This run uses the IHP SG13G2 PDK with a modified .lib file. The gates' delay, capacitance and power values were changed, so the results differ from those of the original IHP SG13G2. The other PDK files (.lef, .gds, wire RC) are unchanged.

--- config.mk ---
export PLATFORM = ihp-sg13g2
export DESIGN_NAME = if_stage
export DESIGN_NICKNAME = d
export VERILOG_FILES = /design/src/rtl/rv_pkg.sv /design/src/rtl/fetch_buffer.sv /design/src/rtl/if_stage.sv
export SDC_FILE = /design/constraint.sdc
export NUM_CORES = 1
export LEC_CHECK = 0
export BUFFER_PORTS_ARGS = -buffer_cell sg13g2_buf_4
export CAP_MARGIN = 40
export CORE_UTILIZATION = 35
export CTS_CLUSTER_SIZE = 6
export DETAILED_ROUTE_END_ITERATION = 10
export LIB_FILES = /design/modified/sg13g2_stdcell_typ_1p20V_25C.lib
export SLEW_MARGIN = 20
export SYNTH_ARGS = -nofsm -noshare
export SYNTH_HDL_FRONTEND = slang
export SYNTH_SLANG_ARGS = --single-unit
--- constraint.sdc ---
create_clock -name clk -period 2.3 [get_ports clk]
set_input_delay 0.46 -clock clk [delete_from_list [all_inputs] [get_ports clk]]
set_output_delay 0.46 -clock clk [all_outputs]
set_load 0.01 [all_outputs]
--- src/rtl/rv_pkg.sv ---
// Shared RISC-V core definitions: widths, major opcode values seen by the
// control unit, and the fetch-stage state encoding.
package rv_pkg;

    localparam int unsigned XLEN = 32;
    localparam int unsigned ILEN = 32;

    localparam logic [4:0] OPCODE_LOAD    = 5'b00000;
    localparam logic [4:0] OPCODE_STORE   = 5'b01000;
    localparam logic [4:0] OPCODE_BRANCH  = 5'b11000;
    localparam logic [4:0] OPCODE_JALR    = 5'b11001;
    localparam logic [4:0] OPCODE_JAL     = 5'b11011;
    localparam logic [4:0] OPCODE_ARITH_I = 5'b00100;
    localparam logic [4:0] OPCODE_ARITH_R = 5'b01100;
    localparam logic [4:0] OPCODE_AUIPC   = 5'b00101;
    localparam logic [4:0] OPCODE_LUI     = 5'b01101;
    localparam logic [4:0] OPCODE_SYSTEM  = 5'b11100;
    localparam logic [4:0] OPCODE_CUSTOM  = 5'b00010;

    typedef enum logic [1:0] {
        ST_BOOT  = 2'd0,
        ST_RUN   = 2'd1,
        ST_DRAIN = 2'd2
    } fetch_state_e;

endpackage

--- src/rtl/fetch_buffer.sv ---
// Small synchronous FIFO with flush; the head entry is visible combinationally
// so the consumer can use it in the same cycle it pops.
module fetch_buffer #(
    parameter int unsigned WIDTH = rv_pkg::ILEN + rv_pkg::XLEN,
    parameter int unsigned DEPTH = 2
) (
    input  logic                     clk,
    input  logic                     rst_n,
    input  logic                     push_i,
    input  logic                     pop_i,
    input  logic                     flush_i,
    input  logic [WIDTH-1:0]         wdata_i,
    output logic [WIDTH-1:0]         rdata_o,
    output logic [$clog2(DEPTH):0]   count_o
);

    localparam int unsigned AW = $clog2(DEPTH);
    localparam int unsigned CW = AW + 1;

    logic [WIDTH-1:0] mem_q [DEPTH];
    logic [AW-1:0]    wr_ptr_q;
    logic [AW-1:0]    rd_ptr_q;
    logic [CW-1:0]    count_q;
    logic             full;
    logic             do_push;
    logic             do_pop;

    assign full    = (count_q == CW'(DEPTH));
    assign do_pop  = pop_i && (count_q != '0);
    assign do_push = push_i && !flush_i && (!full || do_pop);

    always_ff @(posedge clk or negedge rst_n) begin
        if (!rst_n) begin
            wr_ptr_q <= '0;
            rd_ptr_q <= '0;
            count_q  <= '0;
        end else if (flush_i) begin
            wr_ptr_q <= '0;
            rd_ptr_q <= '0;
            count_q  <= '0;
        end else begin
            if (do_push) begin
                wr_ptr_q <= wr_ptr_q + AW'(1);
            end
            if (do_pop) begin
                rd_ptr_q <= rd_ptr_q + AW'(1);
            end
            count_q <= count_q + CW'(do_push) - CW'(do_pop);
        end
    end

    // Storage needs no reset: entries are only observed while counted valid.
    always_ff @(posedge clk) begin
        if (do_push) begin
            mem_q[wr_ptr_q] <= wdata_i;
        end
    end

    assign rdata_o = mem_q[rd_ptr_q];
    assign count_o = count_q;

    a_no_overflow: assert property (@(posedge clk) disable iff (!rst_n)
        !(push_i && !flush_i && full && !pop_i));

endmodule

--- src/rtl/if_stage.sv ---
// Instruction fetch stage: owns the PC, limits outstanding requests to buffer
// credit, tags returned words with their PC and discards stale words on redirect.
module if_stage #(
    parameter int unsigned     XLEN     = rv_pkg::XLEN,
    parameter logic [XLEN-1:0] RESET_PC = '0,
    parameter int unsigned     DEPTH    = 2
) (
    input  logic            clk,
    input  logic            rst_n,
    output logic            imem_req_valid,
    input  logic            imem_req_ready,
    output logic [XLEN-1:0] imem_addr,
    input  logic            imem_rsp_valid,
    input  logic [31:0]     imem_rsp_data,
    input  logic            redirect_valid,
    input  logic [XLEN-1:0] redirect_pc,
    output logic            id_valid,
    input  logic            id_ready,
    output logic [31:0]     id_instr,
    output logic [XLEN-1:0] id_pc,
    output logic [4:0]      id_opcode,
    output logic            id_illegal
);

    import rv_pkg::*;

    localparam int unsigned CW = $clog2(DEPTH) + 1;
    localparam int unsigned BW = ILEN + XLEN;

    fetch_state_e    state_q, state_d;
    logic [XLEN-1:0] pc_q, pc_d;
    logic [CW-1:0]   inflight_q, inflight_d;
    logic [CW-1:0]   discard_q, discard_d;

    logic [CW-1:0]   buf_count;
    logic [BW-1:0]   buf_head;
    logic [CW-1:0]   pcq_count;
    logic [XLEN-1:0] pcq_head;
    logic [CW:0]     credit_used;
    logic            req_fire;
    logic            rsp_fire;
    logic            rsp_drop;
    logic            buf_push;
    logic            id_pop;

    // Responses only count while something is outstanding, so words that
    // straggle in after a reset are ignored.
    assign req_fire = imem_req_valid && imem_req_ready;
    assign rsp_fire = imem_rsp_valid && (inflight_q != '0);
    assign rsp_drop = rsp_fire && ((discard_q != '0) || redirect_valid);
    assign buf_push = rsp_fire && !rsp_drop;
    assign id_pop   = id_valid && id_ready;

    assign credit_used    = {1'b0, inflight_q} + {1'b0, buf_count} - {{CW{1'b0}}, id_pop};
    assign imem_req_valid = (state_q == ST_RUN) && (credit_used < (CW+1)'(DEPTH));
    assign imem_addr      = pc_q;
    assign inflight_d     = inflight_q + CW'(req_fire) - CW'(rsp_fire);

    always_comb begin
        state_d   = state_q;
        pc_d      = pc_q;
        discard_d = discard_q;

        if (req_fire) begin
            pc_d = pc_q + XLEN'(4);
        end
        if (rsp_fire && (discard_q != '0)) begin
            discard_d = discard_q - CW'(1);
        end

        case (state_q)
            ST_BOOT:  state_d = ST_RUN;
            ST_RUN:   state_d = ST_RUN;
            ST_DRAIN: state_d = (discard_d == '0) ? ST_RUN : ST_DRAIN;
            default:  state_d = ST_RUN;
        endcase

        // A redirect while draining only retargets the PC; the discard
        // count already covers everything still outstanding.
        if (redirect_valid) begin
            pc_d = {redirect_pc[XLEN-1:2], 2'b00};
            if (state_q != ST_DRAIN) begin
                discard_d = inflight_d;
                state_d   = (inflight_d != '0) ? ST_DRAIN : ST_RUN;
            end
        end
    end

    always_ff @(posedge clk or negedge rst_n) begin
        if (!rst_n) begin
            state_q    <= ST_BOOT;
            pc_q       <= RESET_PC;
            inflight_q <= '0;
            discard_q  <= '0;
        end else begin
            state_q    <= state_d;
            pc_q       <= pc_d;
            inflight_q <= inflight_d;
            discard_q  <= discard_d;
        end
    end

    fetch_buffer #(
        .WIDTH (XLEN),
        .DEPTH (DEPTH)
    ) u_pc_queue (
        .clk     (clk),
        .rst_n   (rst_n),
        .push_i  (req_fire),
        .pop_i   (rsp_fire),
        .flush_i (1'b0),
        .wdata_i (pc_q),
        .rdata_o (pcq_head),
        .count_o (pcq_count)
    );

    fetch_buffer #(
        .WIDTH (BW),
        .DEPTH (DEPTH)
    ) u_instr_buf (
        .clk     (clk),
        .rst_n   (rst_n),
        .push_i  (buf_push),
        .pop_i   (id_pop),
        .flush_i (redirect_valid),
        .wdata_i ({imem_rsp_data, pcq_head}),
        .rdata_o (buf_head),
        .count_o (buf_count)
    );

    assign id_valid   = (buf_count != '0);
    assign id_instr   = id_valid ? buf_head[XLEN +: ILEN] : '0;
    assign id_pc      = id_valid ? buf_head[XLEN-1:0] : '0;
    assign id_opcode  = id_instr[6:2];
    assign id_illegal = id_valid && (id_instr[1:0] != 2'b11);

    a_pc_queue_tracks_inflight: assert property (@(posedge clk) disable iff (!rst_n)
        pcq_count == inflight_q);

endmodule
--- ihp-sg13g2_excerpts/config.mk ---
# Some lines of ihp-sg13g2/config.mk
# The design's config.mk overrides what is set with ?=.
export DONT_USE_CELLS += \
sg13g2_lgcp_1 \
sg13g2_sighold \
sg13g2_slgcp_1 \
sg13g2_dfrbp_2
export CORE_MARGIN ?= 17.5
export PLACE_DENSITY ?= 0.65
export MIN_ROUTING_LAYER    ?= Metal2
export MAX_ROUTING_LAYER    ?= Metal5
--- ihp-sg13g2_excerpts/tech.lef ---
# Some lines of ihp-sg13g2/lef/sg13g2_tech.lef
LAYER Metal1
  TYPE ROUTING ;
  DIRECTION HORIZONTAL ;
  PITCH 0.42 ;
  WIDTH 0.16 ;
END Metal1
LAYER Metal2
  TYPE ROUTING ;
  DIRECTION VERTICAL ;
  PITCH 0.48 ;
  WIDTH 0.20 ;
END Metal2
LAYER Metal3
  TYPE ROUTING ;
  DIRECTION HORIZONTAL ;
  PITCH 0.42 ;
  WIDTH 0.20 ;
END Metal3
LAYER Metal4
  TYPE ROUTING ;
  DIRECTION VERTICAL ;
  PITCH 0.48 ;
  WIDTH 0.20 ;
END Metal4
LAYER Metal5
  TYPE ROUTING ;
  DIRECTION HORIZONTAL ;
  PITCH 0.42 ;
  WIDTH 0.20 ;
END Metal5
# Some lines of ihp-sg13g2/lef/sg13g2_stdcell.lef
SITE CoreSite
  CLASS CORE ;
  SIZE 0.48 BY 3.78 ;
END CoreSite
--- ihp-sg13g2_excerpts/setRC.tcl ---
# Some lines of ihp-sg13g2/setRC.tcl
# kohm/um and pF/um, for estimates until the routed wires are extracted.
set_layer_rc -layer Metal2 -resistance 2.53519E-03 -capacitance 1.69121E-04
set_layer_rc -layer Metal3 -resistance 1.54329E-03 -capacitance 1.82832E-04
set_layer_rc -layer Metal4 -resistance 6.31424E-04 -capacitance 1.66454E-04
set_layer_rc -layer Metal5 -resistance 6.84051E-04 -capacitance 8.57431E-05
set_wire_rc -signal -resistance 2.07259E-03 -capacitance 1.73072E-04
set_wire_rc -clock -resistance 2.48603E-03 -capacitance 1.44812E-04
--- ihp-sg13g2_excerpts/modified/cells.lib ---
/* Modified .lib (not the original IHP SG13G2 values) */
/* Excerpt of the modified library that the flow read. Cells: for some kinds of gate, the type with
   the most instances after synthesis. It also covers part of the worst setup path after synthesis.
   Delay tables are given for some arcs of that path, cut to the rows and columns near its slews and
   loads. Where several tables fit an arc's edges, the slowest sets its delay; tables that set no
   delay on this path are left out. Further tables are examples, with their first few index points
   only. Other cells, attributes and tables are omitted. */
/* /design/modified/sg13g2_stdcell_typ_1p20V_25C.lib (modified) */
library (sg13g2_stdcell_typ_1p20V_25C) {
  delay_model : table_lookup;
  capacitive_load_unit (1,pf);
  leakage_power_unit : "1pW";
  time_unit : "1ns";
  voltage_unit : "1V";
  nom_voltage : 1.2;
  power_lut_template (POWER_7x7ds1) {
    variable_1 : input_transition_time;
    variable_2 : total_output_net_capacitance;
  }
  lu_table_template (TIMING_DELAY_7x7ds1) {
    variable_1 : input_net_transition;
    variable_2 : total_output_net_capacitance;
  }
  power_lut_template (passive_POWER_7x1ds1) {
    variable_1 : input_transition_time;
  }
  cell (sg13g2_a21o_1) {
    area : 12.7008;
    pin (X) {
      direction : "output";
      function : "((A1*A2)+B1)";
      timing () {
        related_pin : "A2";
        timing_sense : positive_unate;
        timing_type : combinational;
        when : "!B1";
        cell_fall (TIMING_DELAY_7x7ds1) {
          index_1 ("0.0186, 0.0966");
          index_2 ("0.001, 0.0234");
          values ( \
            "0.164907, 0.270654", \
            "0.216159, 0.322985" \
          );
        }
      }
    }
    pin (A1) {
      direction : "input";
      capacitance : 0.00307087;
    }
    pin (A2) {
      direction : "input";
      capacitance : 0.00317229;
    }
    pin (B1) {
      direction : "input";
      capacitance : 0.00297374;
    }
  }
  cell (sg13g2_a21oi_1) {
    area : 9.072;
    cell_leakage_power : 222.085;
    pin (Y) {
      direction : "output";
      function : "!((A1*A2)+B1)";
    }
    pin (A1) {
      direction : "input";
      capacitance : 0.00340573;
    }
    pin (A2) {
      direction : "input";
      capacitance : 0.00344592;
    }
    pin (B1) {
      direction : "input";
      capacitance : 0.00325247;
    }
  }
  cell (sg13g2_and4_1) {
    area : 14.5152;
    cell_leakage_power : 168.619;
    pin (X) {
      direction : "output";
      function : "(A*B*C*D)";
      timing () {
        related_pin : "A";
        timing_sense : positive_unate;
        timing_type : combinational;
        cell_rise (TIMING_DELAY_7x7ds1) {
          index_1 ("0.0186, 0.0966, 0.174");
          index_2 ("0.001, 0.0234");
          values ( \
            "0.112645, 0.194683", \
            "0.142421, 0.225139", \
            "0.166741, 0.250366" \
          );
        }
      }
    }
    pin (A) {
      direction : "input";
      capacitance : 0.00253565;
    }
    pin (B) {
      direction : "input";
      capacitance : 0.0026705;
    }
    pin (C) {
      direction : "input";
      capacitance : 0.00266557;
    }
    pin (D) {
      direction : "input";
      capacitance : 0.00267409;
    }
  }
  cell (sg13g2_buf_1) {
    area : 7.2576;
    cell_leakage_power : 126.865;
    pin (X) {
      direction : "output";
      function : "A";
    }
    pin (A) {
      direction : "input";
      capacitance : 0.00298767;
    }
  }
  cell (sg13g2_buf_4) {
    area : 14.5152;
    pin (X) {
      direction : "output";
      function : "A";
      timing () {
        related_pin : "A";
        timing_sense : positive_unate;
        timing_type : combinational;
        cell_fall (TIMING_DELAY_7x7ds1) {
          index_1 ("0.0186, 0.0966, 0.174");
          index_2 ("0.001, 0.0936");
          values ( \
            "0.0562001, 0.113981", \
            "0.0898606, 0.14855", \
            "0.112073, 0.172639" \
          );
        }
      }
    }
    pin (A) {
      direction : "input";
      capacitance : 0.00488684;
    }
  }
  cell (sg13g2_dfrbpq_1) {
    area : 48.9888;
    cell_leakage_power : 500.306;
    pin (Q) {
      direction : "output";
      function : "IQ";
      timing () {
        related_pin : "CLK";
        timing_sense : non_unate;
        timing_type : rising_edge;
        cell_rise (TIMING_DELAY_7x7ds1) {
          index_1 ("0.0186, 0.0966");
          index_2 ("0.001, 0.0234, 0.039");
          values ( \
            "0.206332, 0.292454, 0.349631", \
            "0.255926, 0.342807, 0.400137" \
          );
        }
      }
    }
    pin (CLK) {
      direction : "input";
      capacitance : 0.00312974;
      internal_power () {
        rise_power (passive_POWER_7x1ds1) {
          index_1 ("0.0186, 0.0966");
          values ( \
            "0.0125934, 0.012153" \
          );
        }
      }
    }
    pin (D) {
      direction : "input";
      capacitance : 0.00160417;
    }
    pin (RESET_B) {
      direction : "input";
      capacitance : 0.00574793;
    }
    ff (IQ,IQN) {
      clear : "RESET_B'";
      clocked_on : "CLK";
      next_state : "D";
    }
  }
  cell (sg13g2_inv_1) {
    area : 5.4432;
    cell_leakage_power : 64.8933;
    pin (Y) {
      direction : "output";
      function : "!(A)";
      timing () {
        related_pin : "A";
        timing_sense : negative_unate;
        timing_type : combinational;
        cell_rise (TIMING_DELAY_7x7ds1) {
          index_1 ("0.0186, 0.0966, 0.174");
          index_2 ("0.001, 0.0234, 0.039");
          values ( \
            "0.024472, 0.101027, 0.152483", \
            "0.0474017, 0.151581, 0.205087", \
            "0.0588566, 0.191626, 0.251372" \
          );
        }
      }
    }
    pin (A) {
      direction : "input";
      capacitance : 0.0030395;
    }
  }
  cell (sg13g2_mux2_1) {
    area : 18.144;
    cell_leakage_power : 253.729;
    pin (X) {
      direction : "output";
      function : "(!S*A0)+(S*A1)";
      timing () {
        related_pin : "A0";
        timing_sense : positive_unate;
        timing_type : combinational;
        cell_rise (TIMING_DELAY_7x7ds1) {
          index_1 ("0.0186, 0.0966");
          index_2 ("0.001, 0.0234, 0.039");
          values ( \
            "0.101869, 0.192928, 0.250164", \
            "0.147661, 0.239148, 0.296509" \
          );
        }
      }
      internal_power () {
        related_pin : "S";
        rise_power (POWER_7x7ds1) {
          index_1 ("0.0186, 0.0966");
          index_2 ("0.001, 0.0234");
          values ( \
            "0.0172459, 0.017969", \
            "0.0170723, 0.0177588" \
          );
        }
      }
    }
    pin (A0) {
      direction : "input";
      capacitance : 0.00308641;
    }
    pin (A1) {
      direction : "input";
      capacitance : 0.00320192;
    }
    pin (S) {
      direction : "input";
      capacitance : 0.00560584;
    }
  }
  cell (sg13g2_nand2_1) {
    area : 7.2576;
    cell_leakage_power : 129.993;
    pin (Y) {
      direction : "output";
      function : "!(A*B)";
      internal_power () {
        related_pin : "B";
        rise_power (POWER_7x7ds1) {
          index_1 ("0.0186, 0.0966");
          index_2 ("0.001, 0.0234");
          values ( \
            "0.00251278, 0.00270283", \
            "0.00231626, 0.00252747" \
          );
        }
      }
    }
    pin (A) {
      direction : "input";
      capacitance : 0.00392486;
    }
    pin (B) {
      direction : "input";
      capacitance : 0.00405024;
    }
  }
  cell (sg13g2_nand2b_2) {
    area : 14.5152;
    pin (Y) {
      direction : "output";
      function : "!(!A_N*B)";
      timing () {
        related_pin : "B";
        timing_sense : negative_unate;
        timing_type : combinational;
        cell_fall (TIMING_DELAY_7x7ds1) {
          index_1 ("0.0186, 0.0966");
          index_2 ("0.001, 0.0468");
          values ( \
            "0.031346, 0.147169", \
            "0.0553452, 0.194229" \
          );
        }
      }
    }
    pin (A_N) {
      direction : "input";
      capacitance : 0.00299156;
    }
    pin (B) {
      direction : "input";
      capacitance : 0.0076373;
    }
  }
  cell (sg13g2_nor2b_1) {
    area : 9.072;
    cell_leakage_power : 162.823;
    pin (Y) {
      direction : "output";
      function : "!(A+!B_N)";
      timing () {
        related_pin : "A";
        timing_sense : negative_unate;
        timing_type : combinational;
        cell_rise (TIMING_DELAY_7x7ds1) {
          index_1 ("0.0186, 0.0966");
          index_2 ("0.001, 0.0234, 0.039");
          values ( \
            "0.0310834, 0.147917, 0.227265", \
            "0.0512636, 0.178957, 0.258406" \
          );
        }
      }
    }
    pin (A) {
      direction : "input";
      capacitance : 0.00318659;
    }
    pin (B_N) {
      direction : "input";
      capacitance : 0.00246986;
    }
  }
  cell (sg13g2_o21ai_1) {
    area : 9.072;
    cell_leakage_power : 230.485;
    pin (Y) {
      direction : "output";
      function : "!((A1+A2)*B1)";
      timing () {
        related_pin : "A1";
        timing_sense : negative_unate;
        timing_type : combinational;
        cell_rise (TIMING_DELAY_7x7ds1) {
          index_1 ("0.0186, 0.0966");
          index_2 ("0.001, 0.0234");
          values ( \
            "0.0848887, 0.284006", \
            "0.121092, 0.325161" \
          );
        }
      }
    }
    pin (A1) {
      direction : "input";
      capacitance : 0.00431558;
    }
    pin (A2) {
      direction : "input";
      capacitance : 0.00427597;
    }
    pin (B1) {
      direction : "input";
      capacitance : 0.00410833;
    }
  }
  cell (sg13g2_or4_1) {
    area : 14.5152;
    cell_leakage_power : 171.27;
    pin (X) {
      direction : "output";
      function : "(A+B+C+D)";
      timing () {
        related_pin : "C";
        timing_sense : positive_unate;
        timing_type : combinational;
        cell_fall (TIMING_DELAY_7x7ds1) {
          index_1 ("0.0186, 0.0966, 0.174");
          index_2 ("0.001, 0.0234");
          values ( \
            "0.249357, 0.379316", \
            "0.287798, 0.418714", \
            "0.319847, 0.452044" \
          );
        }
      }
    }
    pin (A) {
      direction : "input";
      capacitance : 0.00258785;
    }
    pin (B) {
      direction : "input";
      capacitance : 0.00249715;
    }
    pin (C) {
      direction : "input";
      capacitance : 0.00246439;
    }
    pin (D) {
      direction : "input";
      capacitance : 0.00238229;
    }
  }
  cell (sg13g2_tiehi) {
    area : 7.2576;
    cell_leakage_power : 87.0991;
    pin (L_HI) {
      direction : "output";
      function : "1";
    }
  }
  cell (sg13g2_xnor2_1) {
    area : 14.5152;
    cell_leakage_power : 231.773;
    pin (Y) {
      direction : "output";
      function : "!(A^B)";
      timing () {
        related_pin : "A";
        timing_sense : non_unate;
        timing_type : combinational;
        cell_rise (TIMING_DELAY_7x7ds1) {
          index_1 ("0.0186, 0.0966");
          index_2 ("0.001, 0.0234, 0.039");
          values ( \
            "0.0538521, 0.184551, 0.273584", \
            "0.0811184, 0.216397, 0.30579" \
          );
        }
      }
    }
    pin (A) {
      direction : "input";
      capacitance : 0.00550935;
    }
    pin (B) {
      direction : "input";
      capacitance : 0.00498654;
    }
  }
}
# results with the modified .lib
# Cells and area after synthesis, for the excerpt's cell types
# synth_cell_usage
cell	count	total_area_um2
dfrbpq_1	228	11169.4
mux2_1	215	3901.0
nand2_1	104	754.8
a21oi_1	71	644.1
buf_1	47	341.1
o21ai_1	38	344.7
nor2b_1	30	272.2
or4_1	25	362.9
buf_4	18	261.3
inv_1	11	59.9
xnor2_1	8	116.1
and4_1	7	101.6
a21o_1	3	38.1
nand2b_2	1	14.5
tiehi	1	7.3
other types (21)	188	2013.8
all cells	995	20402.8

# Slew, load and delay along the worst setup path after synthesis
# No wires, ideal clock.
# synth_launch
path_type	input -> register
input_arrival_ns	0.4600
# synth_path_arcs
cell	arc	edges	in_slew_ns	fanout	load_cap_pF	cell_delay_ns
nand2b_2	B -> Y	rise -> fall	0.0000	2	0.0065	0.0389
a21o_1	A2 -> X	fall -> fall	0.0415	3	0.0126	0.2346
a21o_1	A2 -> X	fall -> fall	0.0905	3	0.0105	0.2576
buf_4	A -> X	fall -> fall	0.0816	10	0.0368	0.1060
or4_1	C -> X	fall -> fall	0.0396	1	0.0039	0.2765
nand3_1	C -> Y	fall -> rise	0.0707	1	0.0016	0.0611
# synth_path_end
t_arrival_ns	1.4347
required_ns	2.1378
path_slack_ns	0.7031

# results with the modified .lib
==> flow_summary.yaml <==
clock_tree:
  clkTransAtPathRegs_ps: 20
  root_buffer: "buf_8"
  clkSinkCount: 228
  cts_buffers: 47
  hold_buffers: 0
  htree_levels: 3
  cts.path.max_buffers: 3
  cts_tree: "done"
  clk_latency_ps: 300
  cts_setup_buffers: 0
floorplan:
  core_area_sq_mm: 0.0574
  ios: 174
  die_w_um: 276
  die_h_um: 276
  die-area_sq_mm: 0.0764
  nWellTaps: 0
  rows: 63
  start_util: 0.356
worst_setup_path:
  startpoint_type: "flop"
  slowest_stage: "dfrbpq_1"
  crit_buf_inv: 5
  cp_max_fo: 8
  worstPathRequired_ps: 1840
  cp_cell_sequence: "nor2_1 -> buf_2 -> buf_2 -> buf_1 -> buf_1 -> a21oi_1 -> buf_4"
  critPathTopFamily: "buffers and inverters"
  endpoint_kind: "primary output"
  critPathMaxStageDelay_ps: 360
  worst-setup-path-type: "reg -> out"
  crit_arrival_ps: 1630
finish:
  drive_gt1_frac: 0.172
  syn2layout_area_growth_pct: 28.6
  final_cell_mix: "dfrbpq_1, mux2_1, tiehi, buf_4, buf_1"
  nets: 1510
  final_common_cell: "dfrbpq_1"
  n_antenna_cell: 0
synthesis:
  synth_area_sq_mm: 0.0204
  synth_warnings: 1
  synth_ff_type: "dfrbpq_1"
  yosysSeqAreaShare: 0.547
  ys_types: 36
  ys_seq_elements: 228
  postSynthAreaPerCell_sq_um: 20.5
  syn_inst: 995
pwr:
  vdd_drop_max_mv: 19.2
  power_per_cell_area_mw_per_mm2: 749
  p_int_mw: 16.4
  clkPwrFrac: 0.321
  sw_frac_of_total: 0.167
  total_power_mw: 19.6
  switchingPower_mw: 3.27
  power.leakage_nw: 3090
  power_frac_comb: 0.214
  pwr-share-seq: 0.465
grt:
  grt_max_degree: 9
  grt_pass1_wl_mm: 57.7
  grt_overflow: 0
  grt_pass1_vias: 8408
  antenna_found_initial: 0
  grt_usage: 0.0641
sta:
  fin_crit_ps: 2090
  skew_ps: 10.3
  slew_headroom: 0.831
  drv_fanout: 0
  rsz0062_at_grt: "false"
  fmax_ghz: 0.478
  setup_violations: 0
  worst_pin_slew_ps: 424
  fin_setup_tns_ps: 0
  report.final.slew_viol_count: 0
  period_share: 0.911
  hold_violations: 0
route:
  totalWireLength_mm: 37.6
  drt_first_pass_iters: 4
  drcViolationCount: 0
  drt-initial-drc-count: 290
  dr_total_vias: 7785
  wl_per_cell_um: 26.1
  detail-route-antenna-nets: 0
  routed_via_density: 5.41
placed_design:
  portBuffers: 167
  dp_hpwl_mm: 29.6
  gp_congestion: 0.512
status:
  status: "complete, no violations"
flow_run:
  maxCapViolCount: 0
hold_path:
  hp-class: "in -> reg"
[registers in the layout, indices dropped and copies added (netlist names), 2 cells and up]
| name | cells |
|---|---|
| u_instr_buf.count_o | 2 |
| u_pc_queue.mem_q | 60 |
| imem_addr | 30 |
| u_instr_buf.mem_q | 124 |
| u_pc_queue.count_o | 2 |
| state_q | 2 |
| discard_q | 2 |
| inflight_q | 2 |
[kinds of logic (layout without fill, tap and decap cells)]
family	after synthesis	in the layout	synth area share
AND/OR/NAND/NOR	323	323	0.144
flip-flops	228	228	0.547
buffers and inverters	99	358	0.0558
multiplexers	215	215	0.191
AO/OA/AOI/OAI	119	119	0.0546
other	2	188	0.000711
XOR/XNOR	9	9	0.00640
[per-stage QoR]
stage	util	setup WS (ps)	hold slack [ps]	area, sq um	cells
after global routing	0.457	17.6	346	26200	1440
final	0.457	206	383	26200	1440
after CTS	0.457	84.6	349	26200	1440
after floorplan	-	703	348	21800	1181
after detailed placement	0.422	290	389	24200	1391
after global placement	0.422	298	366	24200	1390
[layer usage]
metal,global-route usage,up-vias,wire length (um)
Metal2,0.145,3401,18900
Metal5,0,-,0
Metal3,0.114,43,18500
Metal4,0,0,181
Metal1,-,4341,-
[worst min-delay path: cells and delay by family]
| family | cells | cell delay (ps) |
|---|---|---|
| buf+inv | 1 | 50 |
| simple gates | 2 | 100 |
[worst paths after layout]
| path | startpoint | endpoint | slack, ps | cells past startpoint |
|---|---|---|---|---|
| max reg2reg | imem_addr[4] | imem_addr[21] | 370 | 7 |
| min in group asynchronous | rst_n | imem_addr[18] | 390 | 1 |
| min reg2reg | u_pc_queue.wr_ptr_q | u_pc_queue.wr_ptr_q | 400 | 1 |
| min | redirect_pc[27] | imem_addr[27] | 380 | 3 |
| max in group asynchronous | rst_n | u_instr_buf.count_o[1] | 1390 | 3 |
| max | u_instr_buf.count_o[0] | id_pc[15] | 210 | 7 |
[power by group through the flow]
| stage | Clock (mW) | Sequential [mW] | Combinational, mW |
|---|---|---|---|
| detailed placement | 0 | 9.21 | 4.23 |
| global route | 6.51 | 9.28 | 4.50 |
| finish | 6.30 | 9.14 | 4.21 |
| global placement | 0 | 9.16 | 4.16 |
| CTS | 6.36 | 9.16 | 4.24 |
| floorplan | 0 | 8.98 | 3.53 |
[repair_timing]
item,CTS,global route
setup endpoints to repair,0,1
gates resized for setup,0,1
hold endpoints to repair,0,0
[Yosys cell counts, drive strengths merged, types with 6 or more instances]
cell | number | area (sq um)
o21ai | 38 | 345
nand2b | 68 | 622
dfrbpq | 228 | 11200
and4 | 7 | 102
nand3 | 39 | 354
xnor2 | 8 | 116
and2 | 6 | 54.4
or4 | 25 | 363
a21oi | 72 | 659
nor2b | 30 | 272
mux2 | 215 | 3900
nand2 | 104 | 755
or2 | 7 | 65.3
nand4 | 6 | 65.3
nor2 | 17 | 127
buf | 88 | 1080
inv | 11 | 59.9
[cell type report]
type / instances / area [sq um]
inverter: 11 / 59.9
multi-input combinational: 666 / 8080
tie: 188 / 1360
clock buffer: 49 / 2030
fill: 3251 / 31100
timing repair buffer: 298 / 3540
sequential: 228 / 11200
Power figures use the tool's default switching activity.
